--- src/rtl/instr_enc_loader.sv ---
// RV32I instruction encoder feeding a small FIFO that streams encoded words into
// instruction memory at sequential, wrapping word addresses.
module instr_enc_loader #(
  parameter int unsigned FIFO_DEPTH = 4,
  parameter int unsigned IMEM_WORDS = 64
) (
  input  logic                          clk,
  input  logic                          rst_n,
  input  logic                          flush,
  input  logic                          cmd_valid,
  output logic                          cmd_ready,
  input  logic [3:0]                    cmd_op,
  input  logic [4:0]                    cmd_rd,
  input  logic [4:0]                    cmd_rs1,
  input  logic [4:0]                    cmd_rs2,
  input  logic [31:0]                   cmd_imm,
  output logic                          wr_valid,
  input  logic                          wr_ready,
  output logic [$clog2(IMEM_WORDS)-1:0] wr_addr,
  output logic [31:0]                   wr_data,
  output logic [$clog2(FIFO_DEPTH):0]   fifo_level,
  output logic                          err
);

  localparam int unsigned PtrW = $clog2(FIFO_DEPTH);
  localparam int unsigned LvlW = PtrW + 1;
  localparam int unsigned AddrW = $clog2(IMEM_WORDS);

  typedef enum logic [3:0] {
    OpAdd, OpSub, OpAnd, OpOr, OpSlt, OpAddi, OpAndi, OpOri, OpSlti,
    OpLw, OpSw, OpBeq, OpJal
  } op_e;

  logic signed [31:0] imm_s;
  logic               imm12_ok, immb_ok, immj_ok;
  logic [2:0]         funct3;
  logic [31:0]        enc_word;
  logic               enc_ok;

  assign imm_s    = $signed(cmd_imm);
  assign imm12_ok = (imm_s >= -32'sd2048) && (imm_s <= 32'sd2047);
  assign immb_ok  = (imm_s >= -32'sd4096) && (imm_s <= 32'sd4094) && !cmd_imm[0];
  assign immj_ok  = (imm_s >= -32'sd1048576) && (imm_s <= 32'sd1048574) && !cmd_imm[0];

  // Register and immediate ALU ops share funct3.
  always_comb begin
    funct3 = 3'b000;
    case (op_e'(cmd_op))
      OpAnd, OpAndi: funct3 = 3'b111;
      OpOr, OpOri:   funct3 = 3'b110;
      OpSlt, OpSlti: funct3 = 3'b010;
      default:       funct3 = 3'b000;
    endcase
  end

  always_comb begin
    enc_word = '0;
    enc_ok   = 1'b1;
    case (op_e'(cmd_op))
      OpAdd, OpSub, OpAnd, OpOr, OpSlt: begin
        enc_word = {(op_e'(cmd_op) == OpSub) ? 7'b0100000 : 7'b0000000,
                    cmd_rs2, cmd_rs1, funct3, cmd_rd, 7'b0110011};
      end
      OpAddi, OpAndi, OpOri, OpSlti: begin
        enc_word = {cmd_imm[11:0], cmd_rs1, funct3, cmd_rd, 7'b0010011};
        enc_ok   = imm12_ok;
      end
      OpLw: begin
        enc_word = {cmd_imm[11:0], cmd_rs1, 3'b010, cmd_rd, 7'b0000011};
        enc_ok   = imm12_ok;
      end
      OpSw: begin
        enc_word = {cmd_imm[11:5], cmd_rs2, cmd_rs1, 3'b010, cmd_imm[4:0], 7'b0100011};
        enc_ok   = imm12_ok;
      end
      OpBeq: begin
        enc_word = {cmd_imm[12], cmd_imm[10:5], cmd_rs2, cmd_rs1, 3'b000,
                    cmd_imm[4:1], cmd_imm[11], 7'b1100011};
        enc_ok   = immb_ok;
      end
      OpJal: begin
        enc_word = {cmd_imm[20], cmd_imm[10:1], cmd_imm[11], cmd_imm[19:12],
                    cmd_rd, 7'b1101111};
        enc_ok   = immj_ok;
      end
      default: enc_ok = 1'b0;
    endcase
  end

  logic [31:0]      mem_q [FIFO_DEPTH];
  logic [PtrW-1:0]  wptr_q, rptr_q;
  logic [LvlW-1:0]  level_q;
  logic [AddrW-1:0] addr_q;
  logic             err_q;
  logic             full, empty, accept, push, pop;

  assign full      = (level_q == LvlW'(FIFO_DEPTH));
  assign empty     = (level_q == '0);
  assign cmd_ready = !full && !flush;
  assign accept    = cmd_valid && cmd_ready;
  assign push      = accept && enc_ok;
  // Flush suppresses the pop even though wr_valid may still be high.
  assign pop       = !empty && wr_ready && !flush;

  assign wr_valid   = !empty;
  assign wr_data    = empty ? 32'h0 : mem_q[rptr_q];
  assign wr_addr    = addr_q;
  assign fifo_level = level_q;
  assign err        = err_q;

  always_ff @(posedge clk) begin
    if (push) mem_q[wptr_q] <= enc_word;
  end

  always_ff @(posedge clk or negedge rst_n) begin
    if (!rst_n) begin
      wptr_q  <= '0;
      rptr_q  <= '0;
      level_q <= '0;
      addr_q  <= '0;
      err_q   <= 1'b0;
    end else if (flush) begin
      wptr_q  <= '0;
      rptr_q  <= '0;
      level_q <= '0;
      addr_q  <= '0;
      err_q   <= 1'b0;
    end else begin
      if (push) wptr_q <= wptr_q + PtrW'(1);
      if (pop) begin
        rptr_q <= rptr_q + PtrW'(1);
        addr_q <= addr_q + AddrW'(1);
      end
      if (push && !pop) level_q <= level_q + LvlW'(1);
      else if (!push && pop) level_q <= level_q - LvlW'(1);
      if (accept && !enc_ok) err_q <= 1'b1;
    end
  end

endmodule

--- config.mk ---
export PLATFORM = ihp-sg13g2
export DESIGN_NAME = instr_enc_loader
export DESIGN_NICKNAME = d
export VERILOG_FILES = /design/src/rtl/instr_enc_loader.sv
export SDC_FILE = /design/constraint.sdc
export NUM_CORES = 1
export LEC_CHECK = 0
export BUFFER_PORTS_ARGS = -buffer_cell sg13g2_buf_2
export CELL_PAD_IN_SITES_DETAIL_PLACEMENT = 0
export CELL_PAD_IN_SITES_GLOBAL_PLACEMENT = 2
export CORE_ASPECT_RATIO = 1.2
export CORE_MARGIN = 35
export CORE_UTILIZATION = 42
export CTS_CLUSTER_SIZE = 7
export DETAILED_ROUTE_END_ITERATION = 12
export PLACE_DENSITY = 0.86
export SLEW_MARGIN = 20
export SYNTH_ARGS = -nofsm -noshare
export SYNTH_HDL_FRONTEND = slang
export SYNTH_SLANG_ARGS = --single-unit
--- constraint.sdc ---
create_clock -name clk -period 2.45 [get_ports clk]
set_input_delay 0.49 -clock clk [delete_from_list [all_inputs] [get_ports clk]]
set_output_delay 0.49 -clock clk [all_outputs]
set_load 0.02 [all_outputs]
==> impl_metrics.json, run 1 <==
{
  "status": "finished with violations",
  "violations": "fanout limit",
  "worstPathMaxFanout": 8,
  "regArea_um2": 6560,
  "arrival_ps": 1650,
  "yosys.area_share.simple": 0.114,
  "whs_ps": 293,
  "synth_seq_area_share": 0.510,
  "synth_top_flop_cell": "dfrbpq_1",
  "antenna_found_initial": 0,
  "start_kind": "register",
  "postCtsSetupBuffers": 0,
  "grt_usage": 0.0619,
  "htreeDepth": 5,
  "fp.coreArea_um2": 30100,
  "nets": 916,
  "first_global_vias": 5579,
  "die_area_um2": 60200,
  "endpoint_kind": "output pin",
  "p_seq_frac": 0.471,
  "drv_cap": 0,
  "drive_gt1_frac": 0.194,
  "synth_seq_cells": 134,
  "post-route-period-util": 0.871,
  "tritoncts": "done",
  "clkTransAtPathRegs_ps": 30,
  "drc": 0,
  "synth-compound-area-share": 0.0573,
  "power_mw": 6.86,
  "port_buffers": 99,
  "drv_slew": 0,
  "sw_frac_of_total": 0.184,
  "timing.rr.start": "fifo_level[1]",
  "worst_pin_slew_ps": 406,
  "wl_metal3_um": 12300,
  "synth_comb_area_leader": "multiplexers",
  "rsz0062_at_grt": "no",
  "netlist_instances": 581,
  "setup_viol": 0,
  "metal4_wirelength_um": 492,
  "combPwrFrac": 0.129,
  "drt-metal2-wl_um": 14900,
  "cts_root_buf": "buf_8",
  "vias": 5077,
  "clockBufferDepth": 3,
  "hp-class": "reg -> reg",
  "hpwl_um": 21700,
  "avgSynthCellArea_um2": 22.2,
  "dpl_cell_area_um2": 14500,
  "final_area_um2": 16000,
  "crit_type": "reg -> out",
  "gp_congestion": 0.550,
  "cts_hold_buffers": 0,
  "min_from": "err",
  "ys_warn_count": 1,
  "yosysUniqueCellTypes": 36,
  "ant_nets": 0,
  "cts-resized-gates": 0,
  "reg2reg_depth": 7,
  "die_y_um": 262,
  "clock_latency_ps": 370,
  "fmax_ghz": 0.468,
  "hold_violations": 0,
  "cts_sinks": 134,
  "fin_tns_setup_ps": 0,
  "cts-buffers-inserted": 49,
  "drt_iter0_markers": 299,
  "final_core_util": 0.532,
  "initial_core_util": 0.428,
  "reg2reg_slack_ps": 770,
  "area_delta_synth_final_pct": 24.3,
  "synth_mux_area_frac": 0.255,
  "viasPerCell": 5.88,
  "routed_wl_um": 27600,
  "drtPass1Iterations": 4,
  "synth_xor_area_frac": 0.0124,
  "gr-total-overflow": 0,
  "min_period_ps": 2140,
  "grt_pass1_wl_um": 41800,
  "nWellTaps": 0,
  "grt_max_degree": 17,
  "multi_input_area_um2": 5650,
  "antenna-diode-count": 0,
  "hold_path_end": "err",
  "num-fill-cells": 1666,
  "io-pin-count": 100,
  "die_width_um": 230,
  "critPathRequiredTime_ps": 1960,
  "p_leak_nw": 978,
  "r2r-end": "mem_q[3][21]",
  "p_sw_mw": 1.26,
  "wl_per_cell_um": 32.0,
  "holdPathStages": 2,
  "powerDensity_nw_per_um2": 428,
  "num_rows": 50,
  "p_clk_frac": 0.400,
  "synth_area_um2": 12900,
  "relSlewSlack": 0.838,
  "fin_skew_ps": 10.2,
  "fanout_violations": 1,
  "ir_worst_vdd_mv": 4.13,
  "intPower_mw": 5.60
}
[power by group through the flow]
stage | logic (mW) | registers, mW | clock network (mW)
6_report | 0.888 | 3.23 | 2.74
5_1_grt | 0.968 | 3.24 | 2.88
4_1_cts | 0.902 | 3.23 | 2.77
3_5_place_dp | 0.895 | 3.25 | 0
3_3_place_gp | 0.893 | 3.25 | 0
2_1_floorplan | 0.647 | 3.23 | 0
[synth_stat cells, types with 2 or more instances]
library cell  instances  area [µm²]
and3_1                2        25.4
nor2_1               25         181
buf_1                25         181
and2_1               13         118
nor2b_1              36         327
nand2b_1             10        90.7
xor2_1                6        87.1
and4_1                4        58.1
buf_8                15         354
inv_1                12        65.3
xnor2_1               5        72.6
a21oi_1              18         163
nor4_2                2        43.5
nand3_1              10        90.7
nand3b_1              2        25.4
buf_2                 3        27.2
nor4_1                5        54.4
buf_4                 2        29.0
nand2_1              21         152
nor3_1               10        90.7
dfrbpq_1            134        6560
o21ai_1              22         200
or2_1                 5        45.4
a22oi_1              13         141
nand4_1               8        87.1
a221oi_1              2        29.0
a21o_1               15         191
mux2_1              118        2140
mux4_1               30        1140
or4_1                 2        29.0
[registers in the layout, indices dropped and copies added (netlist names)]
signal,flops
err,1
wptr_q,2
wr_addr,6
fifo_level,3
rptr_q,2
mem_q,120
[stage by stage]
step                worst slack [ps]  cells
detailed placement              83.9    809
global route                     181    864
global placement                 124    809
floorplan                        597    700
finish                           315    864
CTS                              247    864
[final cells by class]
class / instances / share of cell area
Timing Repair Buffer: 154 / 0.0826
Clock inverter: 6 / 0.00204
Inverter: 12 / 0.00408
Multi-Input combinational cell: 389 / 0.353
Tie cell: 120 / 0.0544
Sequential cell: 134 / 0.410
Clock buffer: 49 / 0.0940
[worst max-delay path, stage by stage, from the launching register on]
cell      delay, ps
dfrbpq_1        350
buf_2           270
buf_1           210
mux4_1          270
nor2b_1          80
buf_2           100
[cells in the final DEF (no fill, tap or decap), drive strengths merged, types with 13 or more instances in the layout]
master	count
buf	203
dfrbpq	134
tiehi	120
mux2	118
nor2b	37
mux4	30
nor2	25
o21ai	22
nand2	22
a21oi	19
inv	18
a21o	15
and2	13
a22oi	13
[per-layer routing]
layer / global-route usage / share of wire / vias to the layer above
Metal5: 0 / 0 / -
Metal3: 0.0992 / 0.44 / 58
Metal1: - / - / 2672
Metal4: 0 / 0.018 / 0
Metal2: 0.153 / 0.54 / 2347
[worst max path at each step]
stage | startpoint | to | cells past startpoint
final | rptr_q[0] | wr_data[26] | 5
after global routing | rptr_q[0] | wr_data[3] | 4
after CTS | rptr_q[0] | wr_data[2] | 4
after detailed placement | cmd_op[2] | mem_q[0][11] | 9
after global placement | cmd_op[2] | mem_q[2][9] | 10
after floorplan | cmd_op[0] | mem_q[1][13] | 11
[cells by family (layout without fill, tap and decap cells)]
family | Yosys count | count (layout)
flops | 134 | 134
simple gates | 159 | 159
buf+inv | 57 | 221
compound gates | 71 | 71
other cells | 1 | 120
mux | 148 | 148
xor+xnor | 11 | 11
Power figures use the tool's default switching activity.
==> run 2: changes to the inputs <==
CORE_UTILIZATION = 45   (was 42)
PLACE_DENSITY = 0.91   (was 0.86)
clock period = 2.52 ns   (was 2.45 ns; I/O delays follow)
==> impl_metrics.json, run 2 (synthesis gave the netlist of run 1 again) <==
{
  "post-route-period-util": 0.874,
  "setup_viol": 0,
  "relSlewSlack": 0.842,
  "area_delta_synth_final_pct": 24.3,
  "combPwrFrac": 0.130,
  "clockBufferDepth": 3,
  "antenna_found_initial": 0,
  "fin_cells": 863,
  "first_global_vias": 5462,
  "fin_skew_ps": 13.8,
  "violations": "fanout limit",
  "post-place-ws_ps": 92.3,
  "ant_nets": 0,
  "sw_frac_of_total": 0.186,
  "min_period_ps": 2200,
  "crit_type": "reg -> out",
  "worst_pin_slew_ps": 396,
  "io-pin-count": 100,
  "vias": 5220,
  "gr-total-overflow": 0,
  "status": "finished with violations",
  "cts_hold_buffers": 0,
  "whs_ps": 298,
  "grt_usage": 0.0644,
  "powerDensity_nw_per_um2": 417,
  "die_y_um": 255,
  "routed_wl_um": 28100,
  "cts_sinks": 134,
  "htreeDepth": 5,
  "min_from": "err",
  "timing.rr.start": "fifo_level[1]",
  "largest-register": "mem_q",
  "hpwl_um": 22000,
  "num_rows": 48,
  "drv_cap": 0,
  "gp_congestion": 0.567,
  "cts_root_buf": "buf_8",
  "power_mw": 6.68,
  "p_seq_frac": 0.470,
  "tritoncts": "done",
  "endpoint_kind": "output pin",
  "drc": 0,
  "cts-resized-gates": 0,
  "port_buffers": 99,
  "fin_tns_setup_ps": 0,
  "arrival_ps": 1700,
  "fanout_violations": 1,
  "wl_per_cell_um": 32.5,
  "clock_latency_ps": 380,
  "rsz0062_at_grt": "no",
  "postCtsSetupBuffers": 0,
  "drv_slew": 0,
  "p_clk_frac": 0.400,
  "cp-startpoint": "rptr_q[0]",
  "final_core_util": 0.573,
  "hold_violations": 0,
  "dpl_cell_area_um2": 14500,
  "grt_max_degree": 17,
  "intPower_mw": 5.44,
  "viasPerCell": 6.05,
  "layout_commonest_cell": "dfrbpq_1",
  "final_area_um2": 16000,
  "drt_iter0_markers": 309,
  "hp-class": "reg -> reg",
  "dp.cells": 808,
  "layout_setup_ws_ps": 317,
  "final_cell_mix": "dfrbpq_1 (134), tiehi (120), mux2_1 (118)",
  "initial_core_util": 0.461,
  "start_kind": "register",
  "largest_reg_flops": 120,
  "fp.coreArea_um2": 28000,
  "grt_pass1_wl_um": 41600,
  "fmax_ghz": 0.454,
  "drtPass1Iterations": 4,
  "ir_worst_vdd_mv": 4.46,
  "cts-buffers-inserted": 49,
  "critPathRequiredTime_ps": 2020,
  "clkTransAtPathRegs_ps": 30,
  "die_area_um2": 57300,
  "p_leak_nw": 852,
  "drive_gt1_frac": 0.198,
  "nWellTaps": 0,
  "antenna-diode-count": 0,
  "worstPathMaxFanout": 8,
  "p_sw_mw": 1.24,
  "die_width_um": 224,
  "nets": 915
}
## run 2: cell count changes in the layout (fill, tap and decap cells not counted), sizes merged
cell and change:
buf -1
## run 2: cell type report
class	instances	area, µm²
inverter	12	65.3
clock inverter	6	32.7
clock buffer	49	1500
multi-input combinational	389	5650
fill	1457	11900
timing repair buffer	153	1330
tie	120	871
sequential	134	6560
## run 2: final timing paths
kind	slack (ps)	depth (start not counted)	endpoint
max	320	5	wr_data[9]
min	300	2	err
max reg2reg	860	7	mem_q[0][28]
min reg2reg	300	2	err
max in group asynchronous	1840	2	fifo_level[2]
min in group asynchronous	380	1	wptr_q[1]
## run 2: power by group through the flow
stage                     registers, mW  clock network, mW  logic (mW)
after floorplan                    3.14                  0       0.629
after global placement             3.15                  0       0.868
after detailed placement           3.16                  0       0.872
after CTS                          3.14               2.70       0.879
after global routing               3.15               2.81       0.940
final                              3.14               2.67       0.871
## run 2: routing by layer
layer	wire length (µm)	part of all wire	global-route usage
Metal2	15000	0.53	0.165
Metal4	825	0.029	0.000449
Metal3	12300	0.44	0.0995
Metal5	0	0	0
## run 2: critical path, cell delays in order (launching register included)
cell and delay [ps]:
dfrbpq_1 300, buf_2 270, buf_4 210, mux4_1 190, nor2b_1 200, buf_2 160
